--- config.mk ---
export PLATFORM = asap7
export DESIGN_NAME = commit_monitor
export DESIGN_NICKNAME = d
export VERILOG_FILES = /design/src/rtl/monitor_pkg.sv /design/src/rtl/commit_trace_ring.sv /design/src/rtl/commit_monitor.sv
export SDC_FILE = /design/constraint.sdc
export NUM_CORES = 1
export LEC_CHECK = 0
export ABC_AREA = 1
export BUFFER_PORTS_ARGS = -buffer_cell BUFx4_ASAP7_75t_R
export CAP_MARGIN = 30
export CORE_UTILIZATION = 25
export CORNER = TC
export DETAILED_ROUTE_END_ITERATION = 16
export HOLD_SLACK_MARGIN = 15.0
export MAX_ROUTING_LAYER = M5
export SETUP_SLACK_MARGIN = 10.0
export SLEW_MARGIN = 30
export SYNTH_ARGS = -nofsm -noshare
export SYNTH_HDL_FRONTEND = slang
export SYNTH_SLANG_ARGS = --single-unit
--- constraint.sdc ---
# times in ps, capacitances in fF
create_clock -name clk -period 310 [get_ports clk]
set_input_delay 15.5 -clock clk [delete_from_list [all_inputs] [get_ports clk]]
set_output_delay 15.5 -clock clk [all_outputs]
set_load 0.5 [all_outputs]
--- src/rtl/monitor_pkg.sv ---
// Shared slot type and small helpers for the commit-stream monitor.
package monitor_pkg;

    localparam int MAX_CHANNELS = 64;
    localparam int MAX_XLEN     = 64;

    typedef struct packed {
        logic [MAX_XLEN-1:0] pc;
        logic [MAX_XLEN-1:0] pc_next;
        logic                is_br;
    } commit_slot_t;

    function automatic int unsigned popcount(input logic [MAX_CHANNELS-1:0] bits);
        int unsigned n;
        n = 0;
        for (int i = 0; i < MAX_CHANNELS; i++) begin
            n += 32'(bits[i]);
        end
        return n;
    endfunction

    // Branch-to-self: the halt idiom used by the test programs.
    function automatic logic self_loop(input logic [MAX_XLEN-1:0] pc,
                                       input logic [MAX_XLEN-1:0] pc_next,
                                       input logic                is_br);
        return is_br && (pc_next == pc);
    endfunction

endpackage

--- src/rtl/commit_trace_ring.sv ---
// Circular history of the most recently committed PCs, newest-relative readout.
module commit_trace_ring
    import monitor_pkg::*;
#(
    parameter  int XLEN     = 32,
    parameter  int DEPTH    = 8,
    parameter  int CHANNELS = 1,
    localparam int IDX_W    = $clog2(DEPTH),
    localparam int FILL_W   = IDX_W + 1
) (
    input  logic                     clk,
    input  logic                     reset,
    input  logic [CHANNELS-1:0]      wr_en,
    input  logic [CHANNELS*XLEN-1:0] wr_pc,
    input  logic [IDX_W-1:0]         rd_idx,
    output logic [XLEN-1:0]          rd_pc,
    output logic [FILL_W-1:0]        fill
);

    logic [XLEN-1:0]   mem_q [DEPTH];
    logic [XLEN-1:0]   mem_d [DEPTH];
    logic [IDX_W-1:0]  wr_ptr_q, wr_ptr_d;
    logic [FILL_W-1:0] fill_q, fill_d;
    logic [IDX_W-1:0]  rd_addr;
    int unsigned       fill_sum;

    // Later slots overwrite earlier ones, so with CHANNELS > DEPTH the youngest survive.
    always_comb begin
        mem_d    = mem_q;
        wr_ptr_d = wr_ptr_q;
        for (int i = 0; i < CHANNELS; i++) begin
            if (wr_en[i]) begin
                mem_d[wr_ptr_d] = wr_pc[i*XLEN +: XLEN];
                wr_ptr_d        = wr_ptr_d + IDX_W'(1);
            end
        end
        fill_sum = 32'(fill_q) + popcount(MAX_CHANNELS'(wr_en));
        fill_d   = (fill_sum >= unsigned'(DEPTH)) ? FILL_W'(DEPTH) : FILL_W'(fill_sum);
    end

    for (genvar gi = 0; gi < DEPTH; gi++) begin : g_entry
        always_ff @(posedge clk or negedge reset) begin
            if (!reset) begin
                mem_q[gi] <= '0;
            end else begin
                mem_q[gi] <= mem_d[gi];
            end
        end
    end

    always_ff @(posedge clk or negedge reset) begin
        if (!reset) begin
            wr_ptr_q <= '0;
            fill_q   <= '0;
        end else begin
            wr_ptr_q <= wr_ptr_d;
            fill_q   <= fill_d;
        end
    end

    assign rd_addr = wr_ptr_q - IDX_W'(1) - rd_idx;
    assign rd_pc   = ({1'b0, rd_idx} < fill_q) ? mem_q[rd_addr] : '0;
    assign fill    = fill_q;

endmodule

--- src/rtl/commit_monitor.sv ---
// Retirement monitor: order numbering, self-loop halt detection, idle watchdog
// and a trace of recent commit PCs.
module commit_monitor
    import monitor_pkg::*;
#(
    parameter int CHANNELS       = 1,
    parameter int XLEN           = 32,
    parameter int ORDER_W        = 64,
    parameter int HALT_REPEAT    = 2,
    parameter int TIMEOUT_CYCLES = 100000000,
    parameter int TRACE_DEPTH    = 8
) (
    input  logic                          clk,
    input  logic                          reset,
    input  logic [CHANNELS-1:0]           commit_valid,
    input  logic [CHANNELS*XLEN-1:0]      commit_pc,
    input  logic [CHANNELS*XLEN-1:0]      commit_pc_next,
    input  logic [CHANNELS-1:0]           commit_is_br,
    output logic [CHANNELS*ORDER_W-1:0]   commit_order,
    output logic [ORDER_W-1:0]            order,
    output logic                          halt,
    output logic                          timeout,
    input  logic [$clog2(TRACE_DEPTH)-1:0] trace_idx,
    output logic [XLEN-1:0]               trace_pc,
    output logic [$clog2(TRACE_DEPTH):0]  trace_fill
);

    localparam int LOOP_W = $clog2(HALT_REPEAT + 1);
    localparam int IDLE_W = $clog2(TIMEOUT_CYCLES + 1);

    logic [ORDER_W-1:0]  order_q, order_d, run_order;
    logic                halt_q, halt_d;
    logic                timeout_q, timeout_d;
    logic [LOOP_W-1:0]   loop_cnt_q, loop_cnt_d;
    logic [XLEN-1:0]     loop_pc_q, loop_pc_d;
    logic [IDLE_W-1:0]   idle_q, idle_d, idle_inc;
    logic [CHANNELS-1:0] accepted;
    logic                frozen;
    logic                halt_hit;
    commit_slot_t        slot;

    assign frozen   = halt_q | timeout_q;
    assign accepted = commit_valid & {CHANNELS{~frozen}};
    assign idle_inc = idle_q + IDLE_W'(1);

    // Slots are walked oldest-first so the loop counter sees program order.
    always_comb begin
        run_order    = order_q;
        loop_cnt_d   = loop_cnt_q;
        loop_pc_d    = loop_pc_q;
        halt_hit     = 1'b0;
        slot         = '0;
        commit_order = '0;
        for (int i = 0; i < CHANNELS; i++) begin
            commit_order[i*ORDER_W +: ORDER_W] = run_order;
            slot.pc      = MAX_XLEN'(commit_pc[i*XLEN +: XLEN]);
            slot.pc_next = MAX_XLEN'(commit_pc_next[i*XLEN +: XLEN]);
            slot.is_br   = commit_is_br[i];
            if (accepted[i]) begin
                run_order = run_order + ORDER_W'(1);
                if (self_loop(slot.pc, slot.pc_next, slot.is_br)) begin
                    if (commit_pc[i*XLEN +: XLEN] == loop_pc_d) begin
                        if (loop_cnt_d != LOOP_W'(HALT_REPEAT)) begin
                            loop_cnt_d = loop_cnt_d + LOOP_W'(1);
                        end
                    end else begin
                        loop_cnt_d = LOOP_W'(1);
                        loop_pc_d  = commit_pc[i*XLEN +: XLEN];
                    end
                    if (loop_cnt_d == LOOP_W'(HALT_REPEAT)) begin
                        halt_hit = 1'b1;
                    end
                end else begin
                    loop_cnt_d = '0;
                end
            end
        end
        order_d = run_order;
    end

    // A halting cycle always has an accepted slot, so it can never also time out.
    always_comb begin
        idle_d    = idle_q;
        timeout_d = timeout_q;
        halt_d    = halt_q | halt_hit;
        if (!frozen) begin
            if (|accepted) begin
                idle_d = '0;
            end else begin
                idle_d = idle_inc;
                if (idle_inc == IDLE_W'(TIMEOUT_CYCLES)) begin
                    timeout_d = 1'b1;
                end
            end
        end
    end

    always_ff @(posedge clk or negedge reset) begin
        if (!reset) begin
            order_q    <= '0;
            halt_q     <= 1'b0;
            timeout_q  <= 1'b0;
            loop_cnt_q <= '0;
            loop_pc_q  <= '0;
            idle_q     <= '0;
        end else begin
            order_q    <= order_d;
            halt_q     <= halt_d;
            timeout_q  <= timeout_d;
            loop_cnt_q <= loop_cnt_d;
            loop_pc_q  <= loop_pc_d;
            idle_q     <= idle_d;
        end
    end

    assign order   = order_q;
    assign halt    = halt_q;
    assign timeout = timeout_q;

    commit_trace_ring #(
        .XLEN     (XLEN),
        .DEPTH    (TRACE_DEPTH),
        .CHANNELS (CHANNELS)
    ) u_trace (
        .clk    (clk),
        .reset  (reset),
        .wr_en  (accepted),
        .wr_pc  (commit_pc),
        .rd_idx (trace_idx),
        .rd_pc  (trace_pc),
        .fill   (trace_fill)
    );

endmodule

--- asap7_excerpts/config.mk ---
# From asap7/config.mk (excerpt)
# The design's config.mk overrides what is set with ?=.
export DONT_USE_CELLS          = *x1p*_ASAP7* *xp*_ASAP7*
export DONT_USE_CELLS          += SDF* ICG*
export PLACE_DENSITY ?= 0.60
export MIN_ROUTING_LAYER       ?= M2
export MIN_CLK_ROUTING_LAYER   ?= M4
export MAX_ROUTING_LAYER       ?= M7
--- asap7_excerpts/tech.lef ---
# From asap7/lef/asap7_tech_1x_201209.lef (excerpt)
LAYER M2
  TYPE ROUTING ;
  DIRECTION HORIZONTAL ;
  WIDTH 0.018 ;
  PITCH 0.045 0.036 ;
END M2
LAYER M3
  TYPE ROUTING ;
  DIRECTION VERTICAL ;
  PITCH 0.036 ;
  WIDTH 0.018 ;
END M3
LAYER M4
  TYPE ROUTING ;
  DIRECTION HORIZONTAL ;
  PITCH 0.048 ;
  WIDTH 0.024 ;
END M4
LAYER M5
  TYPE ROUTING ;
  DIRECTION VERTICAL ;
  PITCH 0.048 ;
  WIDTH 0.024 ;
END M5
LAYER M6
  TYPE ROUTING ;
  DIRECTION HORIZONTAL ;
  PITCH 0.064 ;
  WIDTH 0.032 ;
END M6
LAYER M7
  TYPE ROUTING ;
  DIRECTION VERTICAL ;
  PITCH 0.064 ;
  WIDTH 0.032 ;
  TYPE ROUTING ;
  DIRECTION VERTICAL ;
END M7
# From asap7/lef/asap7sc7p5t_28_R_1x_220121a.lef (excerpt)
SITE asap7sc7p5t
  CLASS CORE ;
  SIZE 0.054 BY 0.270 ;
END asap7sc7p5t
--- asap7_excerpts/setRC.tcl ---
# From asap7/setRC.tcl (excerpt)
# Resistance in kohm and capacitance in fF, per um of wire. Final timing uses extracted values instead.
set_layer_rc -layer M2 -resistance 4.62311E-02 -capacitance 1.84542E-01
set_layer_rc -layer M3 -resistance 3.63251E-02 -capacitance 1.53955E-01
set_layer_rc -layer M4 -resistance 2.03083E-02 -capacitance 1.89434E-01
set_layer_rc -layer M5 -resistance 1.93005E-02 -capacitance 1.71593E-01
set_layer_rc -layer M6 -resistance 1.18619E-02 -capacitance 1.76146E-01
set_layer_rc -layer M7 -resistance 1.25311E-02 -capacitance 1.47030E-01
set_wire_rc -signal -resistance 3.23151E-02 -capacitance 1.73323E-01
set_wire_rc -clock -resistance 5.13971E-02 -capacitance 1.44549E-01
--- asap7_excerpts/cells.lib ---
/* Parts of the Liberty data used for synthesis and timing (excerpt, values as in the source).
   Cells: for some kinds of gate, the type with the most instances after synthesis (run 1). It also
   covers part of the worst setup path after synthesis (run 1). Some of that path's arcs have their
   delay table, in full. Where several tables fit an arc's edges, the slowest sets its delay; tables
   that set no delay on this path are left out. Units and nominal conditions, the same in each file,
   are given once. Other cells, attributes and tables are omitted. */
/* asap7/lib/NLDM/asap7sc7p5t_INVBUF_RVT_TT_nldm_220122.lib.gz */
library (asap7sc7p5t_INVBUF_RVT_TT_nldm_211120) {
  delay_model : table_lookup;
  capacitive_load_unit (1,ff);
  leakage_power_unit : "1pW";
  time_unit : "1ps";
  voltage_unit : "1V";
  nom_temperature : 25;
  nom_voltage : 0.7;
  operating_conditions (PVT_0P7V_25C) {
    process : 1;
    temperature : 25;
    voltage : 0.7;
  }
  lu_table_template (delay_template_7x7_x1) {
    variable_1 : input_net_transition;
    variable_2 : total_output_net_capacitance;
  }
  cell (BUFx2_ASAP7_75t_R) {
    area : 0.0729;
    pin (Y) {
      direction : output;
      function : "A";
      timing () {
        related_pin : "A";
        timing_sense : positive_unate;
        timing_type : combinational;
        cell_rise (delay_template_7x7_x1) {
          index_1 ("5, 10, 20, 40, 80, 160, 320");
          index_2 ("1.44, 2.88, 5.76, 11.52, 23.04, 46.08, 92.16");
          values ( \
            "17.1391, 20.4947, 26.5415, 38.1179, 60.9729, 106.576, 197.685", \
            "18.9382, 22.2233, 28.3809, 39.8884, 62.7182, 108.327, 199.436", \
            "22.2077, 25.515, 31.5351, 43.0399, 65.9169, 111.526, 202.637", \
            "27.6291, 31.04, 37.1229, 48.6769, 71.4952, 117.088, 208.215", \
            "34.9755, 38.488, 44.615, 56.2311, 79.1033, 124.755, 215.846", \
            "44.65, 48.4698, 54.6971, 66.3408, 89.2373, 135.164, 226.117", \
            "56.8816, 61.3067, 67.9985, 79.7046, 102.412, 148.057, 239.265" \
          );
        }
      }
    }
    pin (A) {
      direction : input;
      capacitance : 0.534279;
    }
  }
  cell (INVx1_ASAP7_75t_R) {
    area : 0.04374;
    leakage_power () {
      value : 51.1588;
    }
    pin (Y) {
      direction : output;
      function : "!A";
    }
    pin (A) {
      direction : input;
      capacitance : 0.619928;
    }
  }
}
/* asap7/lib/NLDM/asap7sc7p5t_OA_RVT_TT_nldm_211120.lib.gz */
library (asap7sc7p5t_OA_RVT_TT_nldm_211120) {
  lu_table_template (delay_template_7x7_x1) {
    variable_1 : input_net_transition;
    variable_2 : total_output_net_capacitance;
  }
  cell (OA21x2_ASAP7_75t_R) {
    area : 0.10206;
    pin (Y) {
      direction : output;
      function : "(A1 * B) + (A2 * B)";
      timing () {
        related_pin : "B";
        timing_sense : positive_unate;
        timing_type : combinational;
        when : "(A1 * !A2)";
        cell_rise (delay_template_7x7_x1) {
          index_1 ("5, 10, 20, 40, 80, 160, 320");
          index_2 ("1.44, 2.88, 5.76, 11.52, 23.04, 46.08, 92.16");
          values ( \
            "21.7928, 25.4705, 31.8497, 43.6419, 66.6094, 112.272, 203.448", \
            "22.9436, 26.6196, 33.0126, 44.8115, 67.7867, 113.45, 204.626", \
            "25.2324, 28.9025, 35.2839, 47.0827, 70.0692, 115.737, 206.917", \
            "29.2952, 33.0099, 39.4472, 51.2875, 74.2873, 119.955, 211.137", \
            "35.3927, 39.2085, 45.718, 57.6294, 80.7269, 126.425, 217.599", \
            "43.9124, 47.909, 54.5765, 66.5786, 89.7647, 135.739, 226.766", \
            "55.1543, 59.5648, 66.5564, 78.8002, 101.9, 147.681, 239.123" \
          );
        }
      }
    }
    pin (A1) {
      direction : input;
      capacitance : 0.554684;
    }
    pin (A2) {
      direction : input;
      capacitance : 0.584891;
    }
    pin (B) {
      direction : input;
      capacitance : 0.572654;
    }
  }
}
/* asap7/lib/NLDM/asap7sc7p5t_SEQ_RVT_TT_nldm_220123.lib */
library (asap7sc7p5t_SEQ_RVT_TT_nldm_220123) {
  cell (DFFASRHQNx1_ASAP7_75t_R) {
    area : 0.37908;
    leakage_power () {
      value : 288.555;
    }
    pin (QN) {
      direction : output;
      function : "IQN";
    }
    pin (CLK) {
      direction : input;
      capacitance : 0.462899;
    }
    pin (D) {
      direction : input;
      capacitance : 0.561679;
    }
    pin (RESETN) {
      direction : input;
      capacitance : 0.73979;
    }
    pin (SETN) {
      direction : input;
      capacitance : 1.07945;
    }
    ff (IQN,IQNN) {
      clear : "!SETN";
      clocked_on : "CLK";
      next_state : "!D";
      preset : "!RESETN";
    }
  }
}
/* asap7/lib/NLDM/asap7sc7p5t_SIMPLE_RVT_TT_nldm_211120.lib.gz */
library (asap7sc7p5t_SIMPLE_RVT_TT_nldm_211120) {
  lu_table_template (delay_template_7x7_x1) {
    variable_1 : input_net_transition;
    variable_2 : total_output_net_capacitance;
  }
  cell (AND3x1_ASAP7_75t_R) {
    area : 0.08748;
    pin (Y) {
      direction : output;
      function : "(A * B * C)";
      timing () {
        related_pin : "B";
        timing_sense : positive_unate;
        timing_type : combinational;
        cell_rise (delay_template_7x7_x1) {
          index_1 ("5, 10, 20, 40, 80, 160, 320");
          index_2 ("0.72, 1.44, 2.88, 5.76, 11.52, 23.04, 46.08");
          values ( \
            "22.9573, 26.7061, 33.1734, 44.982, 67.8443, 113.285, 204.001", \
            "24.1001, 27.8392, 34.2918, 46.1185, 68.9829, 114.424, 205.138", \
            "26.3619, 30.0796, 36.5231, 48.3377, 71.2109, 116.645, 207.375", \
            "30.2558, 34.1009, 40.6426, 52.5282, 75.4107, 120.863, 211.598", \
            "36.0929, 39.9638, 46.6283, 58.6928, 81.8073, 127.282, 218.033", \
            "44.0733, 48.1499, 54.9234, 67.0659, 90.2441, 136.11, 226.82", \
            "55.2132, 59.7234, 66.812, 79.244, 102.313, 148.075, 239.221" \
          );
        }
      }
    }
    pin (A) {
      direction : input;
      capacitance : 0.589755;
    }
    pin (B) {
      direction : input;
      capacitance : 0.553015;
    }
    pin (C) {
      direction : input;
      capacitance : 0.55229;
    }
  }
  cell (NOR2x1_ASAP7_75t_R) {
    area : 0.08748;
    leakage_power () {
      value : 82.0628;
    }
    pin (Y) {
      direction : output;
      function : "(!A * !B)";
    }
    pin (A) {
      direction : input;
      capacitance : 1.00136;
    }
    pin (B) {
      direction : input;
      capacitance : 1.01718;
    }
  }
}
======== Cells and area after synthesis (run 1), for the excerpt's cell types ========
cells by type
  cell                           number  total area (sq um)
  INVx1                          433     18.939
  DFFASRHQNx1                    390     147.841
  NOR2x1                         372     32.543
  OA21x2                         260     26.536
  BUFx2                          175     12.758
  AND3x1                         87      7.611
  types not in the excerpt (31)  894     95.922
  all cells                      2,611   342.149

======== Cell delays on the worst setup path before layout (run 1) ========
Ideal clock, no wire load.
launch
  path type ............................... reg2out
  clock arrival at the launching flip-flop .. 0.0 ps
arc by arc
  cell         timing arc  edges         slew at the input (ps)  load (fF)  arc delay (ps)  arrival at the output (ps)
  DFFASRHQNx1  CLK to QN   rise to rise  0.0                     3.06       64.1            64.1
  NOR2x1       A to Y      rise to fall  40.8                    1.62       22.9            87.0
  INVx1        A to Y      fall to rise  23.5                    1.49       16.5            103.5
  FAx1         CI to SN    rise to fall  19.2                    1.15       49.0            152.5
  INVx1        A to Y      fall to rise  37.3                    5.50       37.9            190.4
  BUFx2        A to Y      rise to rise  53.7                    5.73       39.6            230.0
  OA21x2       B to Y      rise to rise  29.6                    0.57       25.0            254.9
  OA21x2       B to Y      rise to rise  8.9                     0.54       20.4            275.3
  OR3x1        B to Y      rise to rise  8.8                     0.55       14.4            289.8
  AND3x1       B to Y      rise to rise  8.9                     0.50       22.7            312.5
end of the path
  arrival time ............................ 312.5 ps
  data required time ...................... 294.5 ps
  setup slack ............................. -18.0 ps

==> run_results.csv, run 1 <==
group,metric,value,unit
run_status,outcome,"finished with violations",
run_status,failed_checks,"setup timing",
flow_run,max-cap-violations,0,
final_layout,finish.cell_count_without_fillers,3912,
grt,grt_pass1_wl,13800,um
floorplan,die-height,39.0,um
sta,fin_worst_hold_slack,20.6,ps
sta,slew_violations,0,
sta,grt_setup_unrepaired,"true",
detailed_routing,first_iter_violations,486,
placed_design,dp_hpwl,6760,um
detailed_routing,dr_wl_m4,1040,um
logic_synthesis,ys_ff_latch,390,
setup_path,crit-reg2reg-launch,"halt",
sta,setup_ws,-149,ps
sta,fin_skew,13.2,ps
pwr,power.ir.vdd_worst,4.60,mV
grt,grt_overflow,0,
clock_network,number_of_cts_inserted_buffers,25,
setup_path,critical_path.cell_chain,"NOR2x1, INVx1, FAx1, BUFx3, BUFx6f, BUFx12f, OA21x2, OA21x2, OR3x1, AND3x4, BUFx6f",
detailed_routing,antenna_left,0,
setup_path,cp_num_buf_inv,5,
placed_design,placed_cells_incl_taps,3563,
sta,period_needed,459,ps
clock_network,clock-root-buffer,"BUFx8",
setup_path,cp-start-kind,"register",
floorplan,floorplan.die.width,39.0,um
placed_design,gpl.final_weighted_congestion,0.599,
detailed_routing,drt_drc_violations_left,0,
clock_network,cts-htree-levels,1,
sta,timing.final.hold_violations,0,
floorplan,die_area,1520,sq um
floorplan,io_pins,237,
detailed_routing,viasPerCell,6.84,
setup_path,timing.critical_path.slowest_stage_cell,"DFFASRHQNx1",
setup_path,worstRegToRegCells,11,
sta,relSlewSlack,31.9,%
detailed_routing,routed-via-count,26800,
detailed_routing,m3_wirelength,4950,um
setup_path,cp_arrival,443,ps
detailed_routing,postRouteWirelength,10300,um
setup_path,ff2ff_setup_slack,-24,ps
final_layout,final_common_cell,"INVx1",
clock_network,clk-insertion-delay-late,105,ps
floorplan,floorplan.core_area,1360,sq um
grt,global_route.usage.total,9.45,%
final_layout,multi_input_logic_area,172,sq um
grt,vias_in_the_first_global_route,22900,
sta,clock.fmax,2180,MHz
placed_design,detailed_place.area,399,sq um
setup_path,worst-endpoint-required,295,ps
setup_path,endpoint_kind,"primary output",
detailed_routing,route.layer.m2.wl,4020,um
clock_network,tritoncts,"built",
pwr,total_leakage_power,450,nW
setup_path,critical_path_cell_count,11,
setup_path,timing.setup.critical_path_class,"register to primary output",
setup_path,cpLargestDelayFamily,"buffers and inverters",
logic_synthesis,ys.warnings.count,1,
clock_network,cts_sinks,390,
pwr,power.total,2.59,mW
detailed_routing,drtPass1Iterations,4,
detailed_routing,top_signal_layer_used,"M5",
setup_path,cp_max_fanout,7,
final_layout,finalNetCount,3624,
grt,maximum_number_of_pins_on_one_net_before_global_route_repair,74,
placed_design,port_buffers,236,
hold_path,worst_hold_path.endpoint,"loop_pc_q[10]",
floorplan,placement_rows,136,
logic_synthesis,synthesis.instances,2611,
sta,layout_worst_path_cycle_share,148,%
clock_network,clockBufferDepth,3,
hold_path,hold-path-cell-count,7,
hold_path,timing.hold.worst.start,"commit_pc[10]",
logic_synthesis,mappedNetlistArea,342,sq um
final_layout,insertedDiodeCount,0,
sta,setup_viol,260,
final_layout,mostFrequentLayoutCells,"INVx1 (418), DFFASRHQNx1 (390), TIEHIx1 (390)",
hold_path,worst_hold_path_type,"input pin to register",
floorplan,initial_core_util,25.2,%
clock_network,clkSlewWorstSetupHoldPaths,17,ps
final_layout,area.growth.synth_to_final,34.9,%
pwr,power_density,5610,nW/um^2
setup_path,worst_path_largest_cell_delay,64,ps
final_layout,fillers,6253,
logic_synthesis,synth_area_per_cell,0.131,sq um
logic_synthesis,ys_seq_area_share,43.2,%
final_layout,regArea,148,sq um
detailed_routing,drt-wirelength-per-cell,2.62,um
sta,tightestPinTransition,218,ps
setup_path,capturing_point_of_the_worst_reg2reg_path,"u_trace.mem_q[253]",
final_layout,final_cell_area,462,sq um
final_layout,final_layout_size_suffix_gt1_share,40.2,%
logic_synthesis,synth_cell_types,37,
[worst max path at each step]
stage	endpoint	slack [ps]	from
CTS	trace_pc[24]	-154	u_trace.wr_ptr_q[0]
detailed placement	trace_pc[24]	-101	u_trace.wr_ptr_q[0]
finish	trace_pc[24]	-149	u_trace.wr_ptr_q[0]
global placement	trace_pc[24]	-98	u_trace.wr_ptr_q[0]
global route	trace_pc[24]	-168	u_trace.wr_ptr_q[0]
floorplan	trace_pc[10]	-15	u_trace.wr_ptr_q[0]
[through the flow]
stage	worst slack, ps	setup TNS [ps]	utilization [%]
detailed placement	-101	-2887	29.4
global route	-168	-9164	34.0
floorplan	-14.7	-460	-
finish	-149	-7181	34.0
CTS	-154	-4799	32.1
global placement	-98.1	-2809	29.4
[registers in the layout, indices dropped and copies added (netlist names)]
| register | cells |
|---|---|
| loop_pc_q | 32 |
| halt | 1 |
| idle_q | 27 |
| u_trace.wr_ptr_q | 3 |
| loop_cnt_q | 2 |
| u_trace.fill | 4 |
| timeout | 1 |
| u_trace.mem_q | 256 |
| commit_order | 64 |
[synthesized netlist by cell type]
| cell type | number | area (sq um) |
|---|---|---|
| BUFx6f | 6 | 0.875 |
| OAI22x1 | 6 | 0.875 |
| OAI21x1 | 48 | 5.60 |
| AO32x1 | 9 | 1.05 |
| OA21x2 | 260 | 26.5 |
| OA211x2 | 1 | 0.117 |
| AND4x1 | 21 | 2.14 |
| FAx1 | 1 | 0.204 |
| OA22x2 | 1 | 0.146 |
| AO21x1 | 262 | 22.9 |
| BUFx3 | 10 | 0.875 |
| AOI22x1 | 4 | 0.583 |
| BUFx4f | 1 | 0.117 |
| NOR3x1 | 6 | 0.962 |
| AND2x2 | 32 | 2.80 |
| AOI211x1 | 1 | 0.175 |
| DFFASRHQNx1 | 390 | 148 |
| NOR2x2 | 4 | 0.583 |
| XOR2x2 | 84 | 13.5 |
| TIEHIx1 | 1 | 0.0437 |
| BUFx2 | 175 | 12.8 |
| OR3x1 | 82 | 7.17 |
| XNOR2x2 | 13 | 2.08 |
| AOI21x1 | 8 | 0.933 |
| NAND2x2 | 35 | 5.10 |
| OR4x1 | 11 | 1.12 |
| INVx1 | 433 | 18.9 |
| NOR2x1 | 372 | 32.5 |
| NAND2x1 | 132 | 11.5 |
| AO22x1 | 24 | 3.15 |
| OR5x1 | 1 | 0.117 |
| OR2x2 | 6 | 0.525 |
| INVx2 | 24 | 1.40 |
| INVx3 | 6 | 0.437 |
| AND3x1 | 87 | 7.61 |
| NAND3x1 | 53 | 8.50 |
| NOR3x2 | 1 | 0.292 |
[worst min-delay path, delay by kind of cell]
family | cells | cell delay (ps)
buffers and inverters | 5 | 102
and+or+nand+nor | 2 | 20
[timing repair]
item,4_1_cts,5_1_grt
pin swaps,58,138
hold buffers,148,0
hold endpoints to repair,680,0
setup endpoints to repair,152,309
gates cloned,15,44
setup buffers,31,69
[metal layers]
layer / track usage (%) / vias to the layer above
M1: - / 9626
M2: 17.9 / 15400
M3: 14.6 / 1540
M4: 1.53 / 186
M5: 1.35 / 0
M6: - / 0
M7: - / -
[layout make-up]
cell class	count	share of cell area, %
well taps	341	2.15
clock buffers	32	1.88
tie cells	390	3.70
inverters	463	4.59
clock inverters	14	0.370
repair buffers	717	18.0
multi-input cells	1565	37.3
flip-flops and latches	390	32.0
[cells by family (layout without fill, tap and decap cells)]
group	after synthesis	count (layout)	share of synthesized area [%]
compound gates	624	624	18.1
xor+xnor	97	97	4.55
fa+ha+maj	1	1	0.0597
buf+inv	655	1226	10.3
flops	390	390	43.2
other cells	1	390	0.0128
simple gates	843	843	23.7
[power breakdown]
part	switching (mW)	total, mW	leakage (nW)	internal (mW)
clock	0.593	1.21	15.1	0.613
sequential	0.00126	0.849	57.2	0.848
combinational	0.280	0.534	377	0.253
No activity file was read; power rests on OpenSTA's default activity.
==> run 2, diff against run 1 <==
MAX_ROUTING_LAYER = default   (was M5)
==> run_results.csv, run 2 (same netlist as run 1, synthesis figures left out) <==
group,metric,value,unit
pwr,power.total,2.60,mW
detailed_routing,dr_wl_m4,1110,um
final_layout,final_common_cell,"INVx1",
sta,setup_ws,-159,ps
clock_network,clkSlewWorstSetupHoldPaths,18,ps
setup_path,cp_max_fanout,13,
run_status,outcome,"finished with violations",
sta,slew_violations,0,
setup_path,cpLargestDelayFamily,"buffers and inverters",
setup_path,timing.setup.critical_path_class,"register to primary output",
pwr,power_density,5620,nW/um^2
setup_path,timing.critical_path.slowest_stage_cell,"DFFASRHQNx1",
grt,grt_overflow,0,
clock_network,cts_sinks,390,
detailed_routing,route.layer.m2.wl,3950,um
final_layout,regMostFlops,"u_trace.mem_q",
sta,layout_worst_path_cycle_share,151,%
detailed_routing,first_iter_violations,428,
sta,tightestPinTransition,212,ps
sta,grt_setup_unrepaired,"true",
setup_path,worst-endpoint-required,295,ps
setup_path,cp_arrival,453,ps
hold_path,hold-path-cell-count,7,
setup_path,worstRegToRegCells,11,
setup_path,cp_num_buf_inv,5,
run_status,failed_checks,"setup timing",
grt,maximum_number_of_pins_on_one_net_before_global_route_repair,105,
detailed_routing,drt_drc_violations_left,0,
pwr,power.ir.vdd_worst,5.03,mV
pwr,total_leakage_power,453,nW
floorplan,die_area,1520,sq um
detailed_routing,m3_wirelength,5060,um
sta,relSlewSlack,33.9,%
detailed_routing,routed-via-count,26900,
floorplan,floorplan.core_area,1360,sq um
final_layout,largest_register_ffs,256,
sta,clock.fmax,2130,MHz
sta,total_negative_slack_for_setup_checks,-6431,ps
placed_design,detailed_place.area,398,sq um
placed_design,port_buffers,236,
setup_path,crit-reg2reg-launch,"halt",
detailed_routing,drtPass1Iterations,3,
hold_path,worst_hold_path_type,"input pin to register",
clock_network,tritoncts,"built",
setup_path,critPathMostFrequentCell,"OA21x2",
hold_path,worst_hold_path.endpoint,"loop_pc_q[8]",
detailed_routing,antenna_left,0,
clock_network,cts-htree-levels,1,
sta,period_needed,469,ps
floorplan,floorplan.die.width,39.0,um
sta,fin_skew,12.8,ps
setup_path,capturing_point_of_the_worst_reg2reg_path,"u_trace.mem_q[140]",
detailed_routing,postRouteWirelength,10400,um
hold_path,timing.hold.worst.start,"commit_pc[8]",
setup_path,endpoint_kind,"primary output",
detailed_routing,drt-wirelength-per-cell,2.66,um
placed_design,dp_hpwl,6630,um
final_layout,finalNetCount,3617,
grt,grt_pass1_wl,14200,um
final_layout,final_layout_size_suffix_gt1_share,39.9,%
detailed_routing,viasPerCell,6.90,
clock_network,clockBufferDepth,3,
floorplan,placement_rows,136,
setup_path,cp-start-kind,"register",
clock_network,clock-root-buffer,"BUFx8",
flow_run,max-cap-violations,0,
setup_path,critical_path.cell_chain,"NOR2x1, INVx2, FAx1, BUFx3, INVx6, BUFx12f, OA21x2, OA21x2, OR3x1, AND3x1, BUFx4f",
clock_network,clk-insertion-delay-late,103,ps
final_layout,mostFrequentLayoutCells,"INVx1 (426), DFFASRHQNx1 (390), TIEHIx1 (390)",
placed_design,gpl.final_weighted_congestion,0.549,
floorplan,die-height,39.0,um
sta,setup_viol,210,
final_layout,area.growth.synth_to_final,35.2,%
setup_path,worst_path_largest_cell_delay,65,ps
clock_network,number_of_cts_inserted_buffers,24,
sta,timing.final.hold_violations,0,
floorplan,io_pins,237,
grt,global_route.usage.total,7.50,%
floorplan,initial_core_util,25.2,%
final_layout,insertedDiodeCount,0,
grt,vias_in_the_first_global_route,23000,
final_layout,final_cell_area,463,sq um
setup_path,ff2ff_setup_slack,-24,ps
[run 2: changes by cell type in the layout (fill, tap and decap cells not counted), sizes merged]
cell  change
INV       -6
BUF       -3
[run 2: worst max path at each step]
stage | from | to | slack, ps | depth (start not counted)
after floorplan | u_trace.wr_ptr_q[0] | trace_pc[10] | -15 | 9
after global placement | u_trace.wr_ptr_q[0] | trace_pc[1] | -72 | 11
after detailed placement | u_trace.wr_ptr_q[0] | trace_pc[1] | -67 | 11
after CTS | u_trace.wr_ptr_q[0] | trace_pc[11] | -167 | 11
after global routing | u_trace.wr_ptr_q[0] | trace_pc[3] | -178 | 11
final | u_trace.wr_ptr_q[0] | trace_pc[9] | -159 | 11
[run 2: metrics by stage]
stage	utilization, %	worst slack (ps)	std cells	hold WS [ps]
after floorplan	-	-14.7	3000	-5.66
after global placement	29.3	-71.6	3558	21.2
after detailed placement	29.3	-66.8	3558	20.0
after CTS	32.4	-167	3823	15.1
after global routing	34.1	-178	3903	15.4
final	34.1	-159	3903	19.6
[run 2: area by class of cell]
cell class | count | area (sq um)
clock buffer | 35 | 9.16
clock inverter | 8 | 1.25
fill | 6293 | 894
inverter | 463 | 21.0
multi-input combinational | 1565 | 173
sequential | 390 | 148
tap | 341 | 9.94
tie | 390 | 17.1
timing repair buffer | 711 | 83.2
[run 2: repair_timing]
item	in CTS	in global routing
pin swaps	61	121
hold buffers	145	2
gates cloned	32	31
hold endpoints to repair	680	2
setup endpoints to repair	205	342
setup buffers	45	57
gates resized for setup	251	272
[run 2: per-layer routing]
metal / GRT usage, % / vias up / share of wire [%]
M2: 18.4 / 15500 / 38
M6: 0 / 0 / 0
M3: 15.1 / 1668 / 49
M7: 0 / - / 0
M4: 1.87 / 195 / 11
M1: - / 9609 / -
M5: 1.25 / 0 / 2.4
[run 2: report_power, final]
group	internal [mW]	leakage, nW	switching (mW)
clock network	0.634	15.2	0.587
registers	0.847	57.2	0.00126
logic	0.251	380	0.280
[run 2: worst reg2reg max path, stage delays in order (launching register included)]
cell and delay, ps:
DFFASRHQNx1 72, NAND2x2 22, NOR2x2 27, BUFx6f 29
NAND2x2 16, NOR2x2 22, NAND2x2 34, BUFx6f 30
BUFx6f 19, BUFx12f 18, NOR2x2 10, AO21x1 25
==> run 3, diff against run 2 <==
SETUP_SLACK_MARGIN = default   (was 10.0)
==> run_results.csv, run 3 (same netlist as run 1, synthesis figures left out) <==
group,metric,value,unit
run_status,outcome,"finished with violations",
run_status,failed_checks,"setup timing",
final_layout,mostFrequentLayoutCells,"INVx1 (429), DFFASRHQNx1 (390), TIEHIx1 (390)",
clock_network,clockBufferDepth,3,
sta,setup_ws,-170,ps
final_layout,final_layout_size_suffix_gt1_share,37.8,%
setup_path,cp_num_buf_inv,5,
setup_path,critPathMostFrequentCell,"OA21x2",
clock_network,tritoncts,"built",
pwr,power_density,5570,nW/um^2
setup_path,timing.setup.critical_path_class,"register to primary output",
detailed_routing,first_iter_violations,467,
placed_design,place_ws,-65.2,ps
setup_path,critical_path_cell_count,11,
floorplan,floorplan.die.width,39.0,um
final_layout,final_cell_area,451,sq um
sta,total_negative_slack_for_setup_checks,-9324,ps
placed_design,gpl.final_weighted_congestion,0.573,
clock_network,clkSlewWorstSetupHoldPaths,18,ps
sta,grt_setup_unrepaired,"true",
setup_path,cp_max_fanout,20,
grt,grt_overflow,0,
final_layout,area.growth.synth_to_final,31.9,%
final_layout,final_common_cell,"INVx1",
sta,slew_violations,0,
flow_run,max-cap-violations,0,
sta,period_needed,480,ps
detailed_routing,postRouteWirelength,10300,um
floorplan,die-height,39.0,um
hold_path,hold-path-cell-count,7,
placed_design,port_buffers,236,
detailed_routing,drt-wirelength-per-cell,2.65,um
final_layout,regMostFlops,"u_trace.mem_q",
final_layout,largest_register_ffs,256,
sta,clock.fmax,2090,MHz
setup_path,cpLargestDelayFamily,"buffers and inverters",
placed_design,placed_cells_incl_taps,3571,
clock_network,number_of_cts_inserted_buffers,24,
detailed_routing,drtPass1Iterations,4,
clock_network,clk-insertion-delay-late,101,ps
setup_path,cp-start-kind,"register",
floorplan,io_pins,237,
setup_path,timing.critical_path.slowest_stage_cell,"DFFASRHQNx1",
floorplan,placement_rows,136,
placed_design,dp_hpwl,6680,um
sta,fin_worst_hold_slack,23.5,ps
detailed_routing,antenna_left,0,
floorplan,floorplan.core_area,1360,sq um
final_layout,finalNetCount,3593,
sta,tightestPinTransition,133,ps
detailed_routing,route.layer.m2.wl,3760,um
grt,vias_in_the_first_global_route,23100,
pwr,power.total,2.51,mW
grt,global_route.usage.total,7.28,%
pwr,power.ir.vdd_worst,4.64,mV
sta,timing.final.hold_violations,0,
floorplan,initial_core_util,25.2,%
detailed_routing,routed-via-count,26900,
sta,fin_skew,10.7,ps
final_layout,finish.cell_count_without_fillers,3878,
hold_path,worst_hold_path_type,"input pin to register",
grt,grt_pass1_wl,13800,um
setup_path,worst-endpoint-required,295,ps
setup_path,worstRegToRegCells,12,
detailed_routing,viasPerCell,6.93,
sta,relSlewSlack,58.3,%
setup_path,endpoint_kind,"primary output",
placed_design,detailed_place.area,399,sq um
final_layout,insertedDiodeCount,0,
pwr,total_leakage_power,428,nW
detailed_routing,m3_wirelength,5130,um
clock_network,cts-htree-levels,1,
setup_path,cp_arrival,464,ps
clock_network,cts_sinks,390,
sta,setup_viol,272,
grt,maximum_number_of_pins_on_one_net_before_global_route_repair,80,
floorplan,die_area,1520,sq um
final_layout,final_core_util,33.3,%
detailed_routing,drt_drc_violations_left,0,
sta,layout_worst_path_cycle_share,155,%
setup_path,critical_path.cell_chain,"NOR2x1, INVx1, FAx1, BUFx3, INVx4, BUFx12f, OA21x2, OA21x2, OR3x1, AND3x1, BUFx4",
setup_path,worst_path_largest_cell_delay,62,ps
clock_network,clock-root-buffer,"BUFx8",
detailed_routing,dr_wl_m4,1120,um
==> run 3: cell count changes in the layout (fill, tap and decap cells not counted), sizes merged <==
cell  delta
BUF     -26
INV      +1
==> run 3: timing repair <==
item	4_1_cts	5_1_grt
hold endpoints to repair	687	0
setup buffers	19	45
cloned	7	39
endpoints found under the setup margin	233	233
pin swaps	37	70
hold buffers	155	0
==> run 3: area by class of cell <==
| cell class | count | area [sq um] |
|---|---|---|
| Inverter | 463 | 20.9 |
| Clock inverter | 9 | 1.28 |
| Fill cell | 6205 | 905 |
| Timing Repair Buffer | 687 | 77.1 |
| Tie cell | 390 | 17.1 |
| Clock buffer | 33 | 8.41 |
| Sequential cell | 390 | 148 |
| Tap cell | 341 | 9.94 |
| Multi-Input combinational cell | 1565 | 169 |
==> run 3: path summary, 6_finish.rpt <==
path | from | to | slack, ps
worst max-delay path | u_trace.wr_ptr_q[0] | trace_pc[28] | -170
worst min-delay path | commit_pc[0] | loop_pc_q[0] | 24
worst max register to register | halt | u_trace.mem_q[50] | -39
worst min register to register | idle_q[26] | idle_q[26] | 62
max in group asynchronous | reset | commit_order[58] | 185
min in group asynchronous | reset | commit_order[11] | 29
==> run 3: where the power goes <==
group	internal, mW	switching, mW	leakage [nW]
clock network	0.581	0.566	14.1
registers	0.847	0.00122	57.2
logic	0.244	0.273	356
==> run 3: tightest hold or removal path: cells and delay by family <==
| kind | cells | cell delay [ps] |
|---|---|---|
| buffers and inverters | 5 | 100 |
| AND/OR/NAND/NOR | 2 | 22 |
==> run 3: per-layer routing <==
metal  global-route usage, %  vias up  share of wire [%]
M1                         -     9570                  -
M2                      17.2    15400                 37
M3                      15.2     1745                 50
M4                      1.73      184                 11
M5                      1.20        2                2.5
M6                         0        0             0.0097
M7                         0        -                  0
